File: src/rtl/dmem_arbiter.sv
// Single-port data memory arbiter: pipeline MEM stage has default priority, the
// external port gets a starvation-bounded forced grant and optional locked bursts.
//   state | meaning
//   PRI   | pipeline priority; external wins when pipeline idle or starved
//   BURST | external owns memory until lock/req drops or MAX_BURST grants
module dmem_arbiter #(
  parameter int WIDTH        = 32,
  parameter int INDEX        = 5,
  parameter int STARVE_LIMIT = 4,
  parameter int MAX_BURST    = 8
) (
  input  logic             clk_in,
  input  logic             rst_n_in,
  input  logic             p_req_in,
  input  logic             p_we_in,
  input  logic [WIDTH-1:0] p_addr_in,
  input  logic [WIDTH-1:0] p_data_in,
  output logic             p_stall_out,
  output logic [WIDTH-1:0] p_data_out,
  input  logic             x_req_in,
  input  logic             x_we_in,
  input  logic [WIDTH-1:0] x_addr_in,
  input  logic [WIDTH-1:0] x_data_in,
  input  logic             x_lock_in,
  output logic             x_gnt_out,
  output logic             x_rvalid_out,
  output logic [WIDTH-1:0] x_data_out,
  output logic             mem_we_out,
  output logic             mem_re_out,
  output logic [INDEX-1:0] mem_addr_out,
  output logic [WIDTH-1:0] mem_data_out,
  input  logic [WIDTH-1:0] mem_data_in
);

  typedef enum logic {PRI, BURST} state_e;

  localparam int SW = $clog2(STARVE_LIMIT + 1);
  localparam int BW = $clog2(MAX_BURST + 1);
  localparam logic [SW-1:0] STARVE_MAX = SW'(STARVE_LIMIT);
  localparam logic [BW-1:0] BURST_MAX  = BW'(MAX_BURST);

  state_e           state_q, state_d;
  logic [SW-1:0]    starve_q, starve_d;
  logic [BW-1:0]    burst_q, burst_d;
  logic             rvalid_q, rvalid_d;
  logic [WIDTH-1:0] xdata_q, xdata_d;
  logic             x_gnt, p_gnt;

  always_comb begin
    state_d  = state_q;
    starve_d = starve_q;
    burst_d  = burst_q;
    x_gnt    = 1'b0;
    p_gnt    = 1'b0;
    case (state_q)
      PRI: begin
        if (x_req_in && (!p_req_in || starve_q == STARVE_MAX)) begin
          x_gnt = 1'b1;
          // With MAX_BURST of 1 the first grant already exhausts the burst
          if (x_lock_in && MAX_BURST > 1) begin
            state_d = BURST;
            burst_d = BW'(1);
          end
        end else if (p_req_in) begin
          p_gnt = 1'b1;
        end
      end
      BURST: begin
        x_gnt = x_req_in;
        if (x_req_in) burst_d = burst_q + BW'(1);
        if (!x_lock_in || !x_req_in || (burst_q + BW'(1)) == BURST_MAX) begin
          state_d = PRI;
          burst_d = '0;
        end
      end
      default: state_d = PRI;
    endcase

    if (!x_req_in || x_gnt)         starve_d = '0;
    else if (starve_q != STARVE_MAX) starve_d = starve_q + SW'(1);

    if (!rst_n_in) begin
      x_gnt = 1'b0;
      p_gnt = 1'b0;
    end

    rvalid_d = x_gnt && !x_we_in;
    xdata_d  = rvalid_d ? mem_data_in : xdata_q;
  end

  always_ff @(posedge clk_in) begin
    if (!rst_n_in) begin
      state_q  <= PRI;
      starve_q <= '0;
      burst_q  <= '0;
      rvalid_q <= 1'b0;
      xdata_q  <= '0;
    end else begin
      state_q  <= state_d;
      starve_q <= starve_d;
      burst_q  <= burst_d;
      rvalid_q <= rvalid_d;
      xdata_q  <= xdata_d;
    end
  end

  // Ungranted cycles still present the pipeline address so p_data_out tracks it
  assign mem_we_out   = x_gnt ? x_we_in : (p_gnt && p_we_in);
  assign mem_re_out   = x_gnt ? !x_we_in : (p_gnt && !p_we_in);
  assign mem_addr_out = x_gnt ? x_addr_in[INDEX+1:2] : p_addr_in[INDEX+1:2];
  assign mem_data_out = x_gnt ? x_data_in : p_data_in;

  assign p_stall_out  = rst_n_in && p_req_in && !p_gnt;
  assign p_data_out   = mem_data_in;
  assign x_gnt_out    = x_gnt;
  assign x_rvalid_out = rvalid_q;
  assign x_data_out   = xdata_q;

  logic unused_addr_bits;
  assign unused_addr_bits = ^{p_addr_in[WIDTH-1:INDEX+2], p_addr_in[1:0],
                              x_addr_in[WIDTH-1:INDEX+2], x_addr_in[1:0]};

endmodule

File: config.mk
export PLATFORM = ihp-sg13g2
export DESIGN_NAME = dmem_arbiter
export DESIGN_NICKNAME = d
export VERILOG_FILES = /design/src/rtl/dmem_arbiter.sv
export SDC_FILE = /design/constraint.sdc
export NUM_CORES = 1
export LEC_CHECK = 0
export ABC_AREA = 1
export BUFFER_PORTS_ARGS = -buffer_cell sg13g2_buf_1
export CAP_MARGIN = 20
export CORE_ASPECT_RATIO = 0.75
export CORE_MARGIN = 20
export CORE_UTILIZATION = 44
export CTS_CLUSTER_SIZE = 8
export DETAILED_ROUTE_END_ITERATION = 6
export PLACE_DENSITY_LB_ADDON = 0.1
export SLEW_MARGIN = 20
export SYNTH_ARGS = -nofsm -noshare
export SYNTH_HDL_FRONTEND = slang
export SYNTH_SLANG_ARGS = --single-unit
File: constraint.sdc
create_clock -name clk_in -period 2.98 [get_ports clk_in]
set_clock_uncertainty 0.2 [all_clocks]
set_input_delay 0.596 -clock clk_in [delete_from_list [all_inputs] [get_ports clk_in]]
set_output_delay 0.596 -clock clk_in [all_outputs]
set_load 0.05 [all_outputs]
==> run_results.csv, run 1 <==
group,metric,value,unit
worst_setup_path,crit_arrival,1.69,ns
cells_and_area,design_area,0.00713,mm2
power_and_ir_drop,p_clk_share,18.2,%
cts,post-cts-setup-buffers,0,
worst_setup_path,required,2.18,ns
cts,clk_pin_slew,0.04,ns
power_and_ir_drop,pwr-share-comb,25.0,%
logic_synthesis,yosysSeqAreaShare,40.5,%
cells_and_area,syn2layout_area_growth,43.8,%
floorplanning,tap_cells,0,
cells_and_area,num-nets-final,842,
power_and_ir_drop,p_switching,373,uW
sta,worstMarginPinSlew,0.391,ns
routing,drtIter0Drc,134,
routing,drt_first_pass_iters,4,
sta,finalCriticalPeriod,2.48,ns
logic_synthesis,syn_area,0.00496,mm2
cells_and_area,utilization,67.0,%
sta,rsz0062_at_grt,"no",
sta,fin_tns_setup,0,ns
floorplanning,dieArea,0.0214,mm2
cells_and_area,drive_gt1_share,4.71,%
routing,via_per_inst,4.72,
routing,route.metal4.wl,250,um
global_route,grt_pass1_vias,3115,
cts,root_buffer,"buf_4",
cts,clk_latency,0.22,ns
power_and_ir_drop,p_seq_share,56.7,%
global_route,grt_pass1_wl,22400,um
min_path,holdCritPathClass,"register to register",
floorplanning,pin_count,273,
placement,gp_congestion,0.625,
logic_synthesis,postSynthCellCount,423,
floorplanning,initial_core_util,46.6,%
cells_and_area,multi_input_area,0.00203,mm2
logic_synthesis,yosysUniqueCellTypes,18,
routing,drt-metal2-wl,8460,um
run_status,status,"complete, no violations",
floorplanning,num_rows,23,
worst_setup_path,crit_path_start_kind,"primary input",
sta,fmax,0.403,GHz
global_route,grt_max_degree,9,
flow_run,drv_cap,0,
worst_setup_path,crit_type,"primary input to primary output",
cells_and_area,seqCellArea,0.00201,mm2
placement,pre_cts_slack,0.486,ns
sta,maxSlewViolCount,0,
min_path,min_from,"starve_q[0]",
floorplanning,fp.coreArea,0.0106,mm2
sta,period_share,83.3,%
cts,clock-sinks,41,
power_and_ir_drop,leakage,0.247,uW
cts,cts_tree,"built",
routing,postRouteAntennaNets,0,
sta,maxSlewHeadroom,84.4,%
global_route,grt_overflow_total,0,
logic_synthesis,synth_warnings,1,
worst_setup_path,r2r-start,"starve_q[0]",
sta,finalSetupViolations,0,
worst_setup_path,cp_max_fo,8,
sta,fin_ws,0.497,ns
global_route,grt_use_total,9.38,%
power_and_ir_drop,p_int,989,uW
routing,post-route-drc-count,0,
cells_and_area,antenna_cells,0,
logic_synthesis,yosys-top-cells-area,"dfrbpq_1 (41%), nand2_1 (21%), inv_1 (8.7%)",
worst_setup_path,rrSetupSlack,1.36,ns
sta,hold_viol_final,0,
power_and_ir_drop,p_per_area,191,mW/mm2
power_and_ir_drop,netSwitchingFraction,27.4,%
logic_synthesis,synth-seq-cells,41,
routing,wl_metal3,6300,um
global_route,antenna_found_initial,0,
routing,totalWireLength,15000,um
floorplanning,fp.dieW,163,um
routing,avgRoutedWirePerCell,22.1,um
cells_and_area,fill_cells,617,
cts,hold_buffers,0,
cts,numCtsBuffers,9,
floorplanning,die_h,132,um
logic_synthesis,syn_area_per_cell,11.7,um2
sta,drv_fanout,0,
logic_synthesis,netlist.area_leader.share,40.5,%
worst_setup_path,cp-startpoint,"p_req_in",
routing,vias,3210,
cts,cts_max_level,3,
cts,clock_path_buffers,2,
placement,placed_cell_area,0.00696,mm2
worst_setup_path,end_kind,"primary output",
placement,dpl.hpwl,13400,um
power_and_ir_drop,ir_drop,8870,uV
logic_synthesis,synth_top_cell_by_area,"dfrbpq_1",
cts,cts_resized,0,
placement,portBuffers,218,
[Yosys cell counts, drive strengths merged]
cell type and instances:
xor2 2, nand4 34, nor2 4, a21oi 7, nand2b 1, nand3b 1
tiehi 1, nor3 1, buf 58, inv 79, nand2 145, nand3 9
o21ai 40, dfrbpq 41
[worst max-delay path, cell delays in order]
cell     delay, ns
buf_1         0.06
nand2_1       0.09
nand2_2       0.08
nand2_2       0.07
nand2_2       0.08
buf_1         0.16
buf_1         0.18
nand2_1       0.08
o21ai_1       0.05
buf_1         0.24
[placed cells by master (no fill, tap or decap)]
cell type  instances
nor2_2             1
tiehi             41
dfrbpq_1          41
inv_1             86
nand2b_1           1
nand3_1            9
o21ai_1           40
xor2_1             2
buf_1            240
nand3b_1           1
nand2_2            3
nor2_1             3
nand2_1          142
nand4_1           34
a21oi_1            7
buf_8             19
nor3_1             1
buf_4              9
[logic make-up after synthesis]
| kind of cell | share of synthesized area (%) |
|---|---|
| xor+xnor | 0.586 |
| simple gates | 31.8 |
| compound gates | 8.60 |
| buf+inv | 18.3 |
| other cells | 0.146 |
| flops | 40.5 |
[final timing paths]
check / endpoint / depth (start not counted)
hold reg to reg: starve_q[0] / 1
setup / recovery: mem_data_out[5] / 10
hold / removal: starve_q[0] / 1
setup reg to reg: x_data_out[12] / 10
[sequential cells by signal, indices dropped and copies added (netlist names)]
signal and flops:
burst_q 4, x_rvalid_out 1, x_data_out 32, state_q 1
starve_q 3
[per-layer routing]
layer | global-route usage (%) | share of wire, % | vias to the layer above
Metal5 | 0 | 0 | -
Metal1 | - | - | 1776
Metal4 | 0 | 1.7 | 0
Metal2 | 24.9 | 56 | 1392
Metal3 | 13.9 | 42 | 42
[power by group through the flow]
stage | Sequential [uW] | Clock (uW) | Combinational (uW)
3_5_place_dp | 783 | 0 | 342
5_1_grt | 773 | 277 | 364
3_3_place_gp | 782 | 0 | 338
4_1_cts | 773 | 259 | 343
2_1_floorplan | 810 | 0 | 187
6_report | 773 | 248 | 341
[final cells by class]
class                      count  area share [%]
timing repair buffer         259            30.7
multi-input combinational    244            28.5
sequential                    41            28.2
inverter                      79            6.03
tie                           41            4.17
clock buffer                   9            1.83
clock inverter                 7           0.534
[per-stage QoR]
stage                     std cells  total power [uW]  hold WS (ns)
after global routing            680              1410         0.118
after global placement          664              1120        0.0724
after CTS                       680              1370        0.0889
final                           680              1360        0.0915
after floorplan                 463               997        0.0564
after detailed placement        664              1120        0.0762
Note: power is estimated with default switching activity, not from simulation.
==> inputs of run 2 (changes only) <==
Settings changed: CORE_UTILIZATION 44 to 37.
Clock period 2.98 ns to 2.1 ns, I/O delays scaled along.
==> run 2 against run 1 <==
Net effect:
- clock-buffer cell count stayed put
- design area grew 6.6%
- wire length is 2.0% higher
- power is 47% higher
- combinational power up 60%
- critical path type is now register to primary output
- critical endpoint is now mem_data_out[21]
- largest power group unchanged
- highest routed layer unchanged
==> run_results.csv, run 2 (synthesized netlist as in run 1, its figures left out) <==
group,metric,value,unit
worst_setup_path,rrSetupSlack,0.41,ns
min_path,hold_depth,1,
sta,maxSlewViolCount,0,
routing,drtIter0Drc,96,
sta,hold_viol_final,0,
cells_and_area,largest_register_ffs,32,
placement,placed_cells,668,
cts,clk_latency,0.22,ns
floorplanning,die_h,140,um
sta,drv_fanout,0,
power_and_ir_drop,p_per_area,263,mW/mm2
power_and_ir_drop,ir_drop,3930,uV
cells_and_area,num-nets-final,852,
flow_run,drv_cap,0,
min_path,whs_endpoint,"starve_q[0]",
cells_and_area,syn2layout_area_growth,53.4,%
floorplanning,initial_core_util,39.3,%
cts,clock_path_buffers,2,
worst_setup_path,reg2reg_depth,11,
routing,drt_first_pass_iters,4,
global_route,grt_max_degree,9,
placement,portBuffers,218,
floorplanning,dieArea,0.0244,mm2
sta,period_share,93.2,%
sta,finalSetupViolations,0,
cells_and_area,final_common_cell,"buf_1",
floorplanning,fp.coreArea,0.0126,mm2
global_route,grt_pass1_wl,22600,um
min_path,holdCritPathClass,"register to register",
worst_setup_path,cp-startpoint,"starve_q[0]",
routing,avgRoutedWirePerCell,22.2,um
routing,via_per_inst,4.58,
power_and_ir_drop,p_seq_share,54.9,%
global_route,grt_overflow_total,0,
cts,root_buffer,"buf_4",
global_route,grt_use_total,8.33,%
cts,numCtsBuffers,9,
power_and_ir_drop,netSwitchingFraction,27.1,%
routing,post-route-drc-count,0,
cts,clock-sinks,41,
floorplanning,tap_cells,0,
worst_setup_path,end_kind,"primary output",
cts,cts_tree,"built",
power_and_ir_drop,p_clk_share,17.8,%
global_route,antenna_found_initial,0,
sta,maxSlewHeadroom,90.2,%
run_status,status,"complete, no violations",
power_and_ir_drop,finalPower,2000,uW
sta,fmax,0.511,GHz
sta,finalCriticalPeriod,1.96,ns
global_route,grt_pass1_vias,3239,
routing,vias,3158,
worst_setup_path,crit_arrival,1.34,ns
power_and_ir_drop,p_switching,541,uW
power_and_ir_drop,leakage,0.350,uW
sta,worstMarginPinSlew,0.245,ns
cells_and_area,final_cell_mix,"buf_1 (219), nand2_1 (141), inv_1 (86)",
min_path,min_from,"starve_q[0]",
floorplanning,pin_count,273,
worst_setup_path,crit_type,"register to primary output",
power_and_ir_drop,p_int,1460,uW
placement,gp_congestion,0.633,
routing,postRouteAntennaNets,0,
worst_setup_path,worst_r2r_endpoint,"x_data_out[30]",
cells_and_area,antenna_cells,0,
power_and_ir_drop,pwr-share-comb,27.3,%
cells_and_area,drive_gt1_share,9.42,%
cts,hold_buffers,0,
routing,totalWireLength,15300,um
cells_and_area,finalNonFillerCells,690,
placement,dpl.hpwl,13700,um
cells_and_area,utilization,60.3,%
worst_setup_path,cp_max_fo,8,
worst_setup_path,required,1.48,ns
cells_and_area,fill_cells,753,
floorplanning,fp.dieW,174,um
worst_setup_path,crit_path_start_kind,"register",
floorplanning,num_rows,25,
cts,clk_pin_slew,0.04,ns
worst_setup_path,r2r-start,"starve_q[0]",
cts,cts_max_level,3,
## run 2: cell count changes in the layout (fill, tap and decap cells not counted), sizes merged
| cell | change |
|---|---|
| buf | +10 |
## run 2: how the worst max path moves through the flow
stage,end,slack (ns),cells past startpoint
finish,mem_data_out[21],0.14,11
global route,mem_addr_out[0],-0.006,11
CTS,mem_data_out[31],0.02,11
detailed placement,mem_data_out[31],0.06,10
global placement,mem_data_out[4],0.17,8
floorplan,mem_addr_out[0],0.22,7
## run 2: layout make-up
type                            instances  area (um2)  area share (%)
Clock buffer                            9         131            1.72
Clock inverter                          7        38.1           0.501
Inverter                               79         430            5.66
Multi-Input combinational cell        244        2040            26.8
Sequential cell                        41        2010            26.4
Tie cell                               41         298            3.91
Timing Repair Buffer                  269        2660            35.0
## run 2: critical path, cell delays in order (launching register included)
cell and delay [ns]:
dfrbpq_2 0.20, nor2_2 0.06, nand2_1 0.06, nand2_2 0.04, nand2_2 0.06, nand2_2 0.04
nand2_2 0.08, buf_1 0.10, buf_8 0.08, buf_2 0.10, o21ai_1 0.15, buf_8 0.13
## run 2: through the flow
step	hold slack (ns)	setup TNS [ns]	area (um2)	setup slack, ns
finish	0.0675	0	7600	0.144
global route	0.0826	-0.0116	7600	-0.00556
CTS	0.0878	0	7540	0.0179
detailed placement	0.0753	0	7370	0.0634
global placement	0.0709	0	7370	0.172
floorplan	0.0564	0	5250	0.217
## run 2: power groups by stage
stage | combinational, uW | sequential (uW) | clock [uW]
5_1_grt | 580 | 1100 | 409
3_3_place_gp | 541 | 1110 | 0
4_1_cts | 546 | 1100 | 375
6_report | 545 | 1100 | 356
2_1_floorplan | 266 | 1150 | 0
3_5_place_dp | 545 | 1110 | 0
## run 2: per-layer routing
layer   GRT usage (%)  up-vias  wire [um]
Metal1              -     1794          -
Metal2           20.1     1344       8310
Metal3           13.9       20       6870
Metal4              0        0        127
Metal5              0        -          0
## run 2: repair_timing
action,4_1_cts,5_1_grt
pin swaps,1,3
resized for setup,1,5
setup endpoints to repair,2,26
gates cloned,0,0
setup buffers,0,6
==> inputs of run 3 (changes only) <==
Settings changed: BUFFER_PORTS_ARGS -buffer_cell sg13g2_buf_1 to default, CORE_UTILIZATION 37 to 50, DONT_BUFFER_PORTS from default to 1.
==> run 3 against run 2 <==
Net effect:
- non-clock buffer count down 196
- final cell count down 28%
- worst setup slack worse by 0.039 ns
- via count down 17%
- clock-buffer cell count unchanged
- critical path depth down 1
- clock power about the same
- register-to-register slack better by 0.12 ns
- fmax down 1.9%
- combinational power down 36%
- worst hold slack better by 0.0013 ns
- critical endpoint is now mem_data_out[11]
==> run_results.csv, run 3 (synthesized netlist as in run 1, its figures left out) <==
group,metric,value,unit
worst_setup_path,required,1.48,ns
routing,via_per_inst,5.30,
worst_setup_path,crit_arrival,1.37,ns
run_status,status,"complete, no violations",
worst_setup_path,cp_common_cell,"nand2_2",
global_route,grt_use_total,8.96,%
placement,placed_cell_area,0.00593,mm2
global_route,grt_max_degree,71,
worst_setup_path,cpPeakStageDelay,0.20,ns
floorplanning,initial_core_util,52.0,%
placement,dpl.hpwl,11200,um
min_path,holdCritPathClass,"register to register",
cells_and_area,final_cell_mix,"nand2_1 (142), inv_1 (86), tiehi (41)",
sta,drv_fanout,0,
worst_setup_path,cp_max_fo,8,
sta,hold_viol_final,0,
cells_and_area,drive_gt1_share,12.6,%
worst_setup_path,cp_slowest_cell,"dfrbpq_2",
flow_run,drv_cap,0,
floorplanning,tap_cells,0,
sta,period_share,95.0,%
sta,maxSlewViolCount,0,
placement,gp_congestion,0.627,
power_and_ir_drop,leakage,0.250,uW
global_route,grt_pass1_vias,2556,
cells_and_area,largest_register_ffs,32,
cts,clk_latency,0.23,ns
floorplanning,die_h,126,um
cells_and_area,syn2layout_area_growth,24.2,%
routing,avgRoutedWirePerCell,26.5,um
sta,rsz0062_at_grt,"yes",
power_and_ir_drop,p_per_area,300,mW/mm2
routing,totalWireLength,13100,um
worst_setup_path,end_kind,"primary output",
worst_setup_path,crit_path_start_kind,"register",
cells_and_area,final_common_cell,"nand2_1",
routing,drt_first_pass_iters,4,
worst_setup_path,worstPathCellList,"nor2_2, nand2_1, nand2_1, nand2_2, nand2_2, nand2_2, buf_4, buf_2, o21ai_1, buf_8",
placement,portBuffers,0,
global_route,antenna_found_initial,0,
sta,worstMarginPinSlew,0.461,ns
sta,finalCriticalPeriod,1.99,ns
cts,clk_pin_slew,0.04,ns
cells_and_area,num-nets-final,656,
routing,post-route-drc-count,0,
cts,clock-sinks,41,
cts,clock_path_buffers,2,
floorplanning,fp.dieW,155,um
cts,root_buffer,"buf_4",
sta,fmax,0.501,GHz
routing,vias,2620,
cts,hold_buffers,0,
routing,postRouteAntennaNets,0,
routing,drtIter0Drc,176,
cts,cts_max_level,3,
floorplanning,fp.coreArea,0.00954,mm2
cts,numCtsBuffers,9,
worst_setup_path,crit_type,"register to primary output",
cts,cts_tree,"built",
sta,maxSlewHeadroom,81.6,%
cells_and_area,antenna_cells,0,
global_route,grt_pass1_wl,19000,um
floorplanning,pin_count,273,
power_and_ir_drop,ir_drop,3990,uV
sta,fin_ws,0.105,ns
sta,finalSetupViolations,0,
floorplanning,dieArea,0.0196,mm2
global_route,grt_overflow_total,0,
floorplanning,num_rows,22,
cells_and_area,design_area,0.00616,mm2
placement,pre_cts_slack,0.173,ns
## run 3: cell type report
type | count | area, um2
fillers | 508 | 3380
multi-input cells | 244 | 2030
flip-flops and latches | 41 | 2010
repair buffers | 73 | 1220
inverters | 79 | 430
tie cells | 41 | 298
clock buffers | 9 | 131
clock inverters | 7 | 38.1
## run 3: critical path, delay by kind of cell (launching register included)
| kind | cells | cell delay (ns) |
|---|---|---|
| and+or+nand+nor | 6 | 0.42 |
| AOI/OAI and AO/OA | 1 | 0.15 |
| buffers and inverters | 3 | 0.36 |
| DFF | 1 | 0.20 |
## run 3: path summary, 6_finish.rpt
path	from	to	slack (ns)	cells past startpoint
worst max-delay path	starve_q[0]	mem_data_out[11]	0.11	10
worst min-delay path	starve_q[0]	starve_q[0]	0.07	1
worst max register to register	starve_q[0]	x_data_out[17]	0.53	10
worst min register to register	starve_q[0]	starve_q[0]	0.07	1
## run 3: through the flow
stage	cells	setup TNS (ns)	power [uW]	utilization [%]	hold slack, ns
2_1_floorplan	463	0	1410	-	0.0564
3_3_place_gp	475	0	1500	62.2	0.0682
3_5_place_dp	475	0	1500	62.2	0.0738
4_1_cts	491	0	1860	63.9	0.0779
5_1_grt	494	-0.0773	1910	64.5	0.0652
6_report	494	0	1850	64.5	0.0688
## run 3: routing by layer
metal   up-vias  wire (um)  global-route usage, %
Metal4        0        268                      0
Metal2     1175       7350                   23.5
Metal5        -          0                      0
Metal3       49       5470                   13.6
Metal1     1396          -                      -
## run 3: report_power, final
group / internal, uW / switching [uW]
sequential: 1090 / 51.6
combinational: 146 / 205
clock: 167 / 187
total: 1400 / 443
## run 3: repair_timing
item | in CTS | in global routing
setup buffers | 0 | 3
setup endpoints to repair | 0 | 30
resized for setup | 0 | 7
